File: src/rtl/display_bcd_feeder_if.sv
// ---------------------------------------------------------------------------
// display_bcd_feeder_if : MMIO bus between the CPU and the digit source. Rev 1.0
// ---------------------------------------------------------------------------
`default_nettype none

interface display_bcd_feeder_if;
  logic        wr_en;
  logic        rd_en;
  logic [31:0] addr;
  logic [31:0] wdata;
  logic [31:0] rdata;

  modport master (
    output wr_en,
    output rd_en,
    output addr,
    output wdata,
    input  rdata
  );

  modport slave (
    input  wr_en,
    input  rd_en,
    input  addr,
    input  wdata,
    output rdata
  );
endinterface

`default_nettype wire

File: src/rtl/display_bcd_feeder.sv
// ---------------------------------------------------------------------------
// display_bcd_feeder : MMIO value -> eight hex or decimal digit codes. Rev 1.0
// ---------------------------------------------------------------------------
`default_nettype none

module display_bcd_feeder #(
  parameter logic [31:0] ADDR_DATA = 32'hFFFF_FC60,
  parameter logic [31:0] ADDR_MODE = 32'hFFFF_FC64,
  parameter logic [31:0] ADDR_STAT = 32'hFFFF_FC68,
  parameter logic [31:0] DEC_MAX   = 32'd99_999_999
) (
  input  logic                       clk,
  input  logic                       rst,
  display_bcd_feeder_if.slave        bus,
  output logic                       busy,
  output logic [3:0]                 s1,
  output logic [3:0]                 s2,
  output logic [3:0]                 s3,
  output logic [3:0]                 s4,
  output logic [3:0]                 s5,
  output logic [3:0]                 s6,
  output logic [3:0]                 s7,
  output logic [3:0]                 s8
);

  typedef enum logic [1:0] {
    IDLE = 2'd0,
    CONV = 2'd1,
    DONE = 2'd2
  } state_t;

  state_t      state;
  logic [31:0] value_reg;
  logic        mode_reg;
  logic [31:0] shift_reg;
  logic [31:0] bcd_reg;
  logic [4:0]  step_cnt;

  logic        hit_data;
  logic        hit_mode;
  logic        accept;
  logic [31:0] next_value;
  logic        next_mode;
  logic [31:0] sat_value;
  logic [31:0] bcd_adj;
  logic        unused_rd;

  // Reads are side-effect free, so the read strobe is not needed.
  assign unused_rd = bus.rd_en;

  assign hit_data   = bus.wr_en && (bus.addr == ADDR_DATA);
  assign hit_mode   = bus.wr_en && (bus.addr == ADDR_MODE);
  assign accept     = hit_data || hit_mode;
  assign next_value = hit_data ? bus.wdata : value_reg;
  assign next_mode  = hit_mode ? bus.wdata[0] : mode_reg;
  assign sat_value  = (next_value > DEC_MAX) ? DEC_MAX : next_value;

  always_comb begin
    bcd_adj = bcd_reg;
    for (int i = 0; i < 8; i++) begin
      if (bcd_reg[i*4 +: 4] >= 4'd5) begin
        bcd_adj[i*4 +: 4] = bcd_reg[i*4 +: 4] + 4'd3;
      end
    end
  end

  always_comb begin
    bus.rdata = 32'd0;
    if (bus.addr == ADDR_DATA) begin
      bus.rdata = value_reg;
    end else if (bus.addr == ADDR_MODE) begin
      bus.rdata = {31'd0, mode_reg};
    end else if (bus.addr == ADDR_STAT) begin
      bus.rdata = {31'd0, busy};
    end
  end

  always_ff @(posedge clk or negedge rst) begin
    if (!rst) begin
      state     <= IDLE;
      value_reg <= 32'd0;
      mode_reg  <= 1'b0;
      shift_reg <= 32'd0;
      bcd_reg   <= 32'd0;
      step_cnt  <= 5'd0;
      busy      <= 1'b0;
      {s1, s2, s3, s4, s5, s6, s7, s8} <= 32'd0;
    end else begin
      if (hit_data) begin
        value_reg <= bus.wdata;
      end
      if (hit_mode) begin
        mode_reg <= bus.wdata[0];
      end

      // A new write always wins over any conversion in flight.
      if (accept) begin
        if (!next_mode) begin
          {s1, s2, s3, s4, s5, s6, s7, s8} <= next_value;
          busy  <= 1'b0;
          state <= IDLE;
        end else begin
          shift_reg <= sat_value;
          bcd_reg   <= 32'd0;
          step_cnt  <= 5'd0;
          busy      <= 1'b1;
          state     <= CONV;
        end
      end else begin
        case (state)
          CONV: begin
            bcd_reg   <= {bcd_adj[30:0], shift_reg[31]};
            shift_reg <= {shift_reg[30:0], 1'b0};
            step_cnt  <= step_cnt + 5'd1;
            if (step_cnt == 5'd31) begin
              state <= DONE;
            end
          end
          DONE: begin
            {s1, s2, s3, s4, s5, s6, s7, s8} <= bcd_reg;
            busy  <= 1'b0;
            state <= IDLE;
          end
          IDLE: begin
            busy <= 1'b0;
          end
          default: begin
            busy  <= 1'b0;
            state <= IDLE;
          end
        endcase
      end
    end
  end

endmodule

`default_nettype wire

File: src/flat_wrapper.sv
// flat-port wrapper written by rule: the top's interface ports become plain ports
module display_bcd_feeder_flat 
#(
  parameter logic [31:0] ADDR_DATA = 32'hFFFF_FC60,
  parameter logic [31:0] ADDR_MODE = 32'hFFFF_FC64,
  parameter logic [31:0] ADDR_STAT = 32'hFFFF_FC68,
  parameter logic [31:0] DEC_MAX   = 32'd99_999_999
)
  (clk, rst, busy, s1, s2, s3, s4, s5, s6, s7, s8, bus_wr_en, bus_rd_en, bus_addr, bus_wdata, bus_rdata);
  display_bcd_feeder_if bus_i ();
  input  logic clk;
  input  logic rst;
  output logic busy;
  output logic [3:0] s1;
  output logic [3:0] s2;
  output logic [3:0] s3;
  output logic [3:0] s4;
  output logic [3:0] s5;
  output logic [3:0] s6;
  output logic [3:0] s7;
  output logic [3:0] s8;
  input wire logic [$bits(bus_i.wr_en)-1:0] bus_wr_en;
  input wire logic [$bits(bus_i.rd_en)-1:0] bus_rd_en;
  input wire logic [$bits(bus_i.addr)-1:0] bus_addr;
  input wire logic [$bits(bus_i.wdata)-1:0] bus_wdata;
  output wire logic [$bits(bus_i.rdata)-1:0] bus_rdata;
  assign bus_i.wr_en = bus_wr_en;
  assign bus_i.rd_en = bus_rd_en;
  assign bus_i.addr = bus_addr;
  assign bus_i.wdata = bus_wdata;
  assign bus_rdata = bus_i.rdata;
  display_bcd_feeder #(.ADDR_DATA(ADDR_DATA), .ADDR_MODE(ADDR_MODE), .ADDR_STAT(ADDR_STAT), .DEC_MAX(DEC_MAX)) u_core (.clk(clk), .rst(rst), .bus(bus_i), .busy(busy), .s1(s1), .s2(s2), .s3(s3), .s4(s4), .s5(s5), .s6(s6), .s7(s7), .s8(s8));
endmodule
File: config.mk
export PLATFORM = asap7
export DESIGN_NAME = display_bcd_feeder_flat
export DESIGN_NICKNAME = d
export VERILOG_FILES = /design/src/rtl/display_bcd_feeder_if.sv /design/src/rtl/display_bcd_feeder.sv /design/src/flat_wrapper.sv
export SDC_FILE = /design/constraint.sdc
export NUM_CORES = 1
export LEC_CHECK = 0
export BUFFER_PORTS_ARGS = -buffer_cell BUFx2_ASAP7_75t_R
export CORE_ASPECT_RATIO = 0.8
export CORE_MARGIN = 2
export CORE_UTILIZATION = 25
export CORNER = TC
export DETAILED_ROUTE_END_ITERATION = 10
export HOLD_SLACK_MARGIN = 6.0
export SLEW_MARGIN = 25
export SYNTH_ARGS = -nofsm -noshare
export SYNTH_HDL_FRONTEND = slang
export SYNTH_SLANG_ARGS = --single-unit
File: constraint.sdc
# times in ps, capacitances in fF
create_clock -name clk -period 490 [get_ports clk]
set_clock_uncertainty 10 [all_clocks]
set_input_delay 24.5 -clock clk [delete_from_list [all_inputs] [get_ports clk]]
set_output_delay 24.5 -clock clk [all_outputs]
set_load 10 [all_outputs]
==> results.sh, run 1 <==
export IMPL_status="completed"
export IMPL_core_area_um2=462.7
export IMPL_place_congestion=0.5532
export IMPL_grt_usage_pct=5.307
export IMPL_layout_common_cells="BUFx2 (217), DFFASRHQNx1 (137), TIEHIx1 (137)"
export IMPL_required_ps=534
export IMPL_synth_cells=821
export IMPL_ctsResizeCount=0
export IMPL_via_per_inst=6.949
export IMPL_hold_viol_final=0
export IMPL_layout_commonest_cell="BUFx2"
export IMPL_r2r_start="u_core.value_reg[19]"
export IMPL_cts_root_buffer="BUFx8"
export IMPL_grt_pass1_wl_um=4459
export IMPL_grt_max_degree=88
export IMPL_yosysWarnings=1
export IMPL_fin_crit_ps=385.9
export IMPL_numCtsBuffers=17
export IMPL_initial_utilization_pct=25.30
export IMPL_worstSetupStartpointType="input port"
export IMPL_ys_seq_elements=137
export IMPL_dr_pass1_iters=3
export IMPL_reg2reg_depth=9
export IMPL_hold_end="u_core.value_reg[5]"
export IMPL_synth_flop_cell="DFFASRHQNx1"
export IMPL_syn_area_per_cell_um2=0.1426
export IMPL_worstSetupPathType="input port to flop"
export IMPL_hpwl_um=2121
export IMPL_first_global_vias=8084
export IMPL_drt_initial_drc_count=194
export IMPL_power_leakage_uw=0.1368
export IMPL_clockBufferDepth=2
export IMPL_io_pins=133
export IMPL_max_slew_margin_rel_pct=44.89
export IMPL_wl_um=2927
export IMPL_num_rows=71
export IMPL_grt_ovfl_total=0
export IMPL_syn_cell_area_um2=117.1
export IMPL_drive_above_1_share_pct=34.67
export IMPL_fp_dieH_um=23.35
export IMPL_async_flop_share_pct=100.0
export IMPL_final_nets=1206
export IMPL_end_kind="flop"
export IMPL_rrSetupSlack_ps=146
export IMPL_syn_to_final_growth_pct=25.22
export IMPL_p_per_area_nw_per_um2=5177
export IMPL_postCtsSetupBuffers=0
export IMPL_ys_seq_area_share_pct=44.36
export IMPL_rsz0062_at_grt="no"
export IMPL_clock_latency_ps=81
export IMPL_vdd_drop_max_v=0.002220
export IMPL_timing_final_crit_share_pct=78.75
export IMPL_min_path_type="input port to flop"
export IMPL_drv_slew=0
export IMPL_arrival_ps=429
export IMPL_final_antenna_net_count=0
export IMPL_tightest_slew_ps=176.3
export IMPL_cts_tree="done"
export IMPL_clk_pin_slew_worst_paths_ps=13
export IMPL_die_width_um=28.19
export IMPL_setup_viol=0
export IMPL_htree_levels=4
export IMPL_critical_path_max_fanout=26
export IMPL_synth_distinct_cells=40
export IMPL_hold_start="bus_wdata[5]"
export IMPL_power_total_uw=758.9
export IMPL_finalSetupTns_ps=0
export IMPL_drcViolationCount=0
export IMPL_reg2reg_to="u_core.shift_reg[10]"
export IMPL_wl_per_cell_um=2.264
export IMPL_n_fill_cell=2094
export IMPL_antenna_cells=0
export IMPL_port_buffers=131
export IMPL_clock_sinks=137
export IMPL_fp_dieArea_um2=658.4
export IMPL_hold_depth=6
export IMPL_clock_fmax_ghz=2.592
export IMPL_cap_viol_max_count=0
export IMPL_num_vias=8985
repair_timing:
item	CTS	global route
endpoints found under the setup margin	0	0
hold buffers	84	0
hold endpoints to repair	114	0
worst max-delay path, cell delays in order:
cell and delay (ps):
BUFx2 13, AND4x1 32, AND5x2 45, NAND2x2 20
OR3x1 72, OAI21x1 27, BUFx2 26, INVx3 10
AOI211x1 14, AO221x1 30, BUFx3 40, AND4x1 38
OA21x2 22
per-stage QoR:
stage | hold WS (ps) | util, % | std cells | cell area [um^2] | setup WS, ps
after floorplan | -6.663 | - | 957 | 123.0 | 108.3
after global placement | 43.64 | 28.61 | 1175 | 132.4 | 46.84
after detailed placement | 44.30 | 28.61 | 1175 | 132.4 | 46.28
after CTS | 7.175 | 31.55 | 1291 | 146.0 | 112.8
after global routing | 8.067 | 31.68 | 1293 | 146.6 | 93.23
final | 8.312 | 31.68 | 1293 | 146.6 | 104.1
Yosys cell counts, types with 7 or more instances:
library cell / n / area (um^2)
AND2x2: 11 / 0.9623
AND3x1: 23 / 2.012
AND4x1: 38 / 3.878
AO21x1: 67 / 5.861
AO32x1: 8 / 0.9331
AOI21x1: 35 / 4.082
BUFx2: 63 / 4.593
DFFASRHQNx1: 137 / 51.93
INVx1: 91 / 3.980
NAND2x1: 62 / 5.424
NOR2x1: 53 / 4.636
OA211x2: 41 / 4.782
OA21x2: 25 / 2.552
OAI21x1: 32 / 3.732
OAI22x1: 34 / 4.957
OR2x2: 25 / 2.187
OR3x1: 21 / 1.837
XNOR2x2: 7 / 1.123
worst max path at each step:
stage / from / end / slack (ps)
6_report: bus_addr[28] / u_core.shift_reg[10] / 104
5_1_grt: bus_addr[28] / u_core.shift_reg[8] / 93
4_1_cts: bus_addr[28] / u_core.shift_reg[11] / 113
3_5_place_dp: bus_addr[28] / u_core.shift_reg[6] / 46
3_3_place_gp: bus_addr[28] / u_core.shift_reg[5] / 47
2_1_floorplan: bus_addr[28] / u_core.shift_reg[25] / 108
routing by layer:
layer / up-vias / wire [um] / GRT usage (%)
M7: - / 0 / 0
M6: 0 / 0 / 0
M5: 0 / 131 / 1.335
M4: 111 / 292 / 2.139
M3: 523 / 1312 / 9.743
M2: 5040 / 1191 / 12.80
M1: 3311 / - / -
layout make-up:
type                    count  area, um^2  area share [%]
multi-input cells         512       54.34           37.07
clock buffers              29       7.246           4.943
flip-flops and latches    137       51.93           35.43
inverters                  93       4.112           2.805
tie cells                 137       5.992           4.088
repair buffers            240       18.59           12.68
clock inverters             3      0.2333          0.1591
well taps                 142       4.141           2.825
where the power goes:
group | internal, uW | switching (uW)
clock network | 307 | 150
registers | 262 | 0.00000152
logic | 16.1 | 22.8
total | 586 | 173
logic make-up (layout without fill, tap and decap cells):
group | Yosys count | in the layout | synth area share (%)
compound gates | 256 | 256 | 25.38
buf+inv | 171 | 365 | 9.179
other cells | 1 | 137 | 0.03736
xor+xnor | 7 | 7 | 0.9590
simple gates | 249 | 249 | 20.08
flops | 137 | 137 | 44.36
No activity file was read; power rests on OpenSTA's default activity.
==> run 2, diff against run 1 <==
--- a/config.mk
+++ b/config.mk
@@ -5,6 +5,7 @@
 export SDC_FILE = /design/constraint.sdc
 export NUM_CORES = 1
 export LEC_CHECK = 0
+export ABC_AREA = 1
 export BUFFER_PORTS_ARGS = -buffer_cell BUFx2_ASAP7_75t_R
 export CORE_ASPECT_RATIO = 0.8
 export CORE_MARGIN = 2
==> constraint.sdc (replaced) <==
# times in ps, capacitances in fF
create_clock -name clk -period 350 [get_ports clk]
set_clock_uncertainty 10 [all_clocks]
set_input_delay 17.5 -clock clk [delete_from_list [all_inputs] [get_ports clk]]
set_output_delay 17.5 -clock clk [all_outputs]
set_load 10 [all_outputs]
==> results.sh, run 2 <==
export IMPL_io_pins=133
export IMPL_worstSetupPathType="input port to flop"
export IMPL_synth_xor_area_share_pct=0.8865
export IMPL_grt_ovfl_total=0
export IMPL_yosys_top_cells_area="DFFASRHQNx1 (41%), NOR2x1 (9.7%), NAND2x1 (6.6%)"
export IMPL_layout_common_cells="BUFx2 (244), INVx1 (143), NOR2x1 (140)"
export IMPL_post_place_cells=1456
export IMPL_p_sw_uw=277.0
export IMPL_synth_most_common_cell="INVx1"
export IMPL_vdd_drop_max_v=0.003562
export IMPL_drive_above_1_share_pct=34.41
export IMPL_ys_top_cells_by_count="INVx1 (143), NOR2x1 (141), DFFASRHQNx1 (137), NAND2x1 (96), AO21x1 (73)"
export IMPL_cap_viol_max_count=0
export IMPL_ctsResizeCount=0
export IMPL_status="completed"
export IMPL_cp_common_cell="NAND2x2"
export IMPL_clock_latency_ps=81
export IMPL_tightest_slew_ps=87.45
export IMPL_hold_viol_final=0
export IMPL_power_leakage_uw=0.1627
export IMPL_required_ps=393
export IMPL_port_buffers=131
export IMPL_synth_distinct_cells=30
export IMPL_wl_per_cell_um=2.071
export IMPL_synth_comb_area_leader="simple AND/OR/NAND/NOR gates"
export IMPL_fp_dieH_um=24.13
export IMPL_min_path_type="input port to flop"
export IMPL_yosys_area_top_type="DFFASRHQNx1"
export IMPL_drt_m2_wl_um=1315
export IMPL_internal_power_uw=744.5
export IMPL_syn_area_per_cell_um2=0.1329
export IMPL_timing_final_crit_share_pct=93.07
export IMPL_n_fill_cell=2313
export IMPL_critical_path_max_fanout=12
export IMPL_clock_fmax_ghz=3.070
export IMPL_placed_area_um2=153.6
export IMPL_die_width_um=29.16
export IMPL_wl_m4_um=307
export IMPL_syn_to_final_growth_pct=33.86
export IMPL_max_slew_margin_rel_pct=72.67
export IMPL_first_global_vias=9395
export IMPL_max_stage_delay_ps=35
export IMPL_instances_no_fill=1604
export IMPL_fin_crit_ps=325.8
export IMPL_fp_dieArea_um2=703.7
export IMPL_finalSetupTns_ps=0
export IMPL_via_per_inst=6.219
export IMPL_grt_usage_pct=5.718
export IMPL_path_cells="BUFx2 > NAND2x2 > INVx3 > NAND2x2 > NOR2x2 > NAND2x2 > NOR2x2 > NAND2x2 > BUFx6f > NOR2x1 > BUFx2 > NOR2x1 > NAND2x1 > NOR2x1 > NAND3x1 > OAI21x1 > NAND2x2 > BUFx6f > AOI21x1"
export IMPL_drt_initial_drc_count=198
export IMPL_cts_tree="done"
export IMPL_rsz0062_at_grt="no"
export IMPL_syn_cell_area_um2=126.6
export IMPL_numCtsBuffers=17
export IMPL_worstSetupStartpointType="input port"
export IMPL_seqPwrFrac_pct=32.2
export IMPL_final_nets=1476
export IMPL_drv_slew=0
export IMPL_grt_max_degree=52
export IMPL_wl_um=3322
export IMPL_slowest_stage="NAND2x2"
export IMPL_clockBufferDepth=2
export IMPL_end_kind="flop"
export IMPL_clock_sinks=137
export IMPL_arrival_ps=369
export IMPL_switching_share_pct=27.11
export IMPL_wl_m3_um=1580
export IMPL_num_vias=9976
export IMPL_drcViolationCount=0
export IMPL_ys_seq_elements=137
export IMPL_final_antenna_net_count=0
export IMPL_dr_pass1_iters=3
export IMPL_synth_compound_area_share_pct=22.62
export IMPL_setup_viol=0
export IMPL_htree_levels=4
export IMPL_grt_pass1_wl_um=5144
export IMPL_antenna_cells=0
export IMPL_core_area_um2=494.9
export IMPL_clk_pin_slew_worst_paths_ps=14
export IMPL_layout_commonest_cell="BUFx2"
export IMPL_place_congestion=0.5740
export IMPL_final_area_um2=169.5
export IMPL_yosys_area_top_type_share_pct=41.01
export IMPL_hpwl_um=2560
export IMPL_initial_utilization_pct=25.59
export IMPL_postCtsSetupBuffers=0
export IMPL_combPwrFrac_pct=7.4
export IMPL_cts_root_buffer="BUFx8"
export IMPL_power_total_uw=1022
export IMPL_yosys_area_share_adder_pct=0
export IMPL_synth_simple_area_share_pct=26.94
export IMPL_ys_seq_area_share_pct=41.01
export IMPL_num_rows=73
export IMPL_synth_flop_cell="DFFASRHQNx1"
export IMPL_clockPowerShare_pct=60.4
export IMPL_yosysWarnings=1
export IMPL_async_flop_share_pct=100.0
export IMPL_p_per_area_nw_per_um2=6027
export IMPL_synth_cells=953
-- run 2: layer usage --
layer	GRT usage, %	up-vias	share of wire [%]
M7	0	-	0
M6	0	0	0
M5	1.693	0	3.6
M4	1.884	107	9.2
M3	11.04	531	48
M2	13.34	5499	40
M1	-	3839	-
-- run 2: cell type report --
type / instances / area (um^2) / share of cell area [%]
timing repair buffer: 348 / 28.71 / 16.93
tie: 137 / 5.992 / 3.535
multi-input combinational: 621 / 63.96 / 37.73
clock inverter: 11 / 1.035 / 0.6106
sequential: 137 / 51.93 / 30.64
clock buffer: 21 / 6.094 / 3.595
inverter: 146 / 6.459 / 3.810
tap: 183 / 5.336 / 3.148
-- run 2: through the flow --
| step | worst slack, ps | hold WS (ps) | util (%) |
|---|---|---|---|
| finish | 24.24 | 9.081 | 34.25 |
| global route | 14.98 | 8.045 | 34.25 |
| CTS | 28.86 | 6.017 | 34.15 |
| detailed placement | -41.94 | 35.85 | 31.03 |
| global placement | -39.36 | 35.12 | 31.03 |
| floorplan | -4.067 | -13.66 | - |
-- run 2: cell families (layout without fill, tap and decap cells) --
group | count (synthesis) | in the layout
compound gates | 256 | 256
buf+inv | 194 | 526
other cells | 1 | 137
xor+xnor | 7 | 7
simple gates | 358 | 358
flops | 137 | 137
-- run 2: final timing paths --
| kind | startpoint | end | slack, ps | depth (start not counted) |
|---|---|---|---|---|
| setup / recovery | bus_addr[12] | u_core.shift_reg[4] | 24 | 19 |
| hold / removal | bus_wdata[21] | u_core.value_reg[21] | 9 | 7 |
| setup reg to reg | u_core.value_reg[19] | u_core.shift_reg[4] | 62 | 11 |
| hold reg to reg | u_core.shift_reg[27] | u_core.shift_reg[27] | 49 | 1 |
| max in group asynchronous | rst | u_core.shift_reg[25] | 197 | 8 |
| min in group asynchronous | rst | u_core.s2[3] | 23 | 6 |
-- run 2: critical path, delay by kind of cell --
kind / cells / cell delay (ps)
buf+inv: 5 / 104
simple gates: 12 / 193
compound gates: 2 / 36
-- run 2: power groups by stage --
stage	sequential [uW]	combinational, uW	clock (uW)
2_1_floorplan	337	24.5	0
3_3_place_gp	337	56.8	0
3_5_place_dp	337	57.1	0
4_1_cts	330	73.6	623
5_1_grt	329	80.4	641
6_report	329	75.6	617
-- run 2: timing repair --
item,CTS,global route
endpoints found under the setup margin,0,0
hold buffers,114,0
endpoints found under the hold margin,94,0
==> run 3, diff against run 2 <==
==> constraint.sdc (replaced) <==
# times in ps, capacitances in fF
create_clock -name clk -period 350 [get_ports clk]
set_clock_uncertainty 10 [all_clocks]
set_input_delay 35 -clock clk [delete_from_list [all_inputs] [get_ports clk]]
set_output_delay 35 -clock clk [all_outputs]
set_load 10 [all_outputs]
==> results.sh, run 3 (synthesis results as in run 2) <==
export IMPL_cp_common_cell="NOR2x1"
export IMPL_cts_tree="done"
export IMPL_num_rows=73
export IMPL_layout_common_cells="BUFx2 (198), INVx1 (143), NOR2x1 (139)"
export IMPL_min_path_type="input port to asynchronous set/reset pin"
export IMPL_max_slew_margin_rel_pct=49.49
export IMPL_die_width_um=29.16
export IMPL_htree_levels=4
export IMPL_clock_sinks=137
export IMPL_setup_viol=0
export IMPL_crit_family="buffers and inverters"
export IMPL_clockBufferDepth=2
export IMPL_path_cells="BUFx2 > BUFx3 > NAND2x1 > NOR2x1 > NAND2x1 > NOR2x1 > NAND2x2 > BUFx10 > BUFx3 > NOR2x1 > BUFx2"
export IMPL_worstSetupStartpointType="input port"
export IMPL_timing_final_crit_share_pct=95.44
export IMPL_drt_m2_wl_um=1318
export IMPL_finalSetupTns_ps=0
export IMPL_arrival_ps=289
export IMPL_layout_commonest_cell="BUFx2"
export IMPL_clockPowerShare_pct=59.7
export IMPL_status="completed"
export IMPL_reg2reg_to="u_core.shift_reg[22]"
export IMPL_final_antenna_net_count=0
export IMPL_wl_um=3216
export IMPL_clock_fmax_ghz=2.994
export IMPL_switching_share_pct=28.19
export IMPL_grt_max_degree=83
export IMPL_drcViolationCount=0
export IMPL_final_nets=1431
export IMPL_final_util_pct=33.46
export IMPL_power_leakage_uw=0.1574
export IMPL_io_pins=133
export IMPL_drv_slew=0
export IMPL_clk_pin_slew_worst_paths_ps=13
export IMPL_syn_to_final_growth_pct=30.75
export IMPL_slowest_stage="BUFx2"
export IMPL_internal_power_uw=708.5
export IMPL_required_ps=305
export IMPL_critical_path_max_fanout=30
export IMPL_drt_initial_drc_count=201
export IMPL_wl_per_cell_um=2.063
export IMPL_drive_above_1_share_pct=32.34
export IMPL_port_buffers=131
export IMPL_hold_viol_final=0
export IMPL_critical_path_cell_count=11
export IMPL_worstSetupPathType="input port to output pin"
export IMPL_num_vias=9663
export IMPL_r2r_start="u_core.value_reg[19]"
export IMPL_wl_m4_um=259
export IMPL_fp_dieH_um=24.13
export IMPL_grt_ovfl_total=0
export IMPL_vdd_drop_max_v=0.003514
export IMPL_hpwl_um=2530
export IMPL_grt_pass1_wl_um=4994
export IMPL_antenna_cells=0
export IMPL_core_area_um2=494.9
export IMPL_clock_latency_ps=81
export IMPL_seqPwrFrac_pct=33.4
export IMPL_initial_utilization_pct=25.59
export IMPL_p_per_area_nw_per_um2=5960
export IMPL_postCtsSetupBuffers=0
export IMPL_dr_pass1_iters=3
export IMPL_combPwrFrac_pct=6.9
export IMPL_path_buf_inv=5
export IMPL_first_global_vias=9170
export IMPL_numCtsBuffers=17
export IMPL_n_fill_cell=2309
export IMPL_via_per_inst=6.198
export IMPL_end_kind="output pin"
export IMPL_rsz0062_at_grt="no"
export IMPL_rrSetupSlack_ps=65
export IMPL_fp_dieArea_um2=703.7
export IMPL_place_congestion=0.5628
export IMPL_grt_usage_pct=5.532
export IMPL_tightest_slew_ps=161.6
export IMPL_reg2reg_depth=11
export IMPL_cap_viol_max_count=0
export IMPL_max_stage_delay_ps=39
export IMPL_wl_m3_um=1514
export IMPL_fin_crit_ps=334.0
export IMPL_cts_root_buffer="BUFx8"
export IMPL_p_sw_uw=278.2
## run 3: changes by cell type in the layout (fill, tap and decap cells not counted)
cell     previous run  this run
BUFx2             244       198
BUFx3              76        83
BUFx6f             25        19
BUFx12f             2         0
INVx3               4         6
INVx5               5         3
INVx4               3         4
INVx6               1         2
NOR2x1            140       139
NOR2x2             13        14
## run 3: cell type report
cell class / count / area [um^2] / area share (%)
Tap cell: 183 / 5.336 / 3.223
Tie cell: 137 / 5.992 / 3.619
Multi-Input combinational cell: 621 / 64.02 / 38.66
Inverter: 146 / 6.459 / 3.901
Timing Repair Buffer: 303 / 25.11 / 15.16
Clock inverter: 13 / 1.181 / 0.7132
Sequential cell: 137 / 51.93 / 31.36
Clock buffer: 19 / 5.555 / 3.355
## run 3: worst max-delay path by stage
stage | startpoint | endpoint
floorplan | bus_addr[12] | u_core.shift_reg[15]
global placement | bus_addr[15] | u_core.shift_reg[12]
detailed placement | bus_addr[15] | u_core.shift_reg[25]
CTS | bus_addr[29] | bus_rdata[17]
global route | bus_addr[29] | bus_rdata[17]
finish | bus_addr[29] | bus_rdata[17]
## run 3: timing repair
item | in CTS | in global routing
resized for setup | 0 | 1
hold buffers | 67 | 0
pin swaps | 0 | 0
setup endpoints to repair | 18 | 3
hold endpoints to repair | 66 | 0
## run 3: layer usage
| layer | track usage, % | part of all wire [%] |
|---|---|---|
| M4 | 1.759 | 8.1 |
| M3 | 10.61 | 47 |
| M7 | 0 | 0 |
| M6 | 0 | 0 |
| M5 | 1.783 | 3.8 |
| M2 | 12.91 | 41 |
## run 3: worst register-to-register path, stage by stage, from the launching register on
cell and delay (ps):
DFFASRHQNx1 72, INVx1 21, OAI21x1 14, NAND2x1 22
NOR2x1 17, NAND2x1 17, NOR2x1 13, AOI21x1 15
OAI21x1 15, NAND2x2 17, BUFx3 29, AOI21x1 13
## run 3: power groups by stage
stage	Sequential (uW)	Combinational (uW)	Clock (uW)
floorplan	337	24.5	0
global placement	337	56.3	0
detailed placement	337	56.5	0
CTS	330	68.4	594
global route	329	72.8	613
finish	330	68.2	589
## run 3: metrics by stage
step	area (um^2)	power (uW)	worst slack, ps	std cells	hold WS (ps)
after CTS	165.5	992.4	8.806	1559	6.468
after global routing	165.6	1015	2.214	1559	6.213
after floorplan	132.9	361.3	-21.56	1089	3.837
after detailed placement	154.0	393.1	-57.54	1461	48.03
final	165.6	986.8	15.97	1559	8.991
after global placement	154.0	392.8	-49.18	1461	48.71
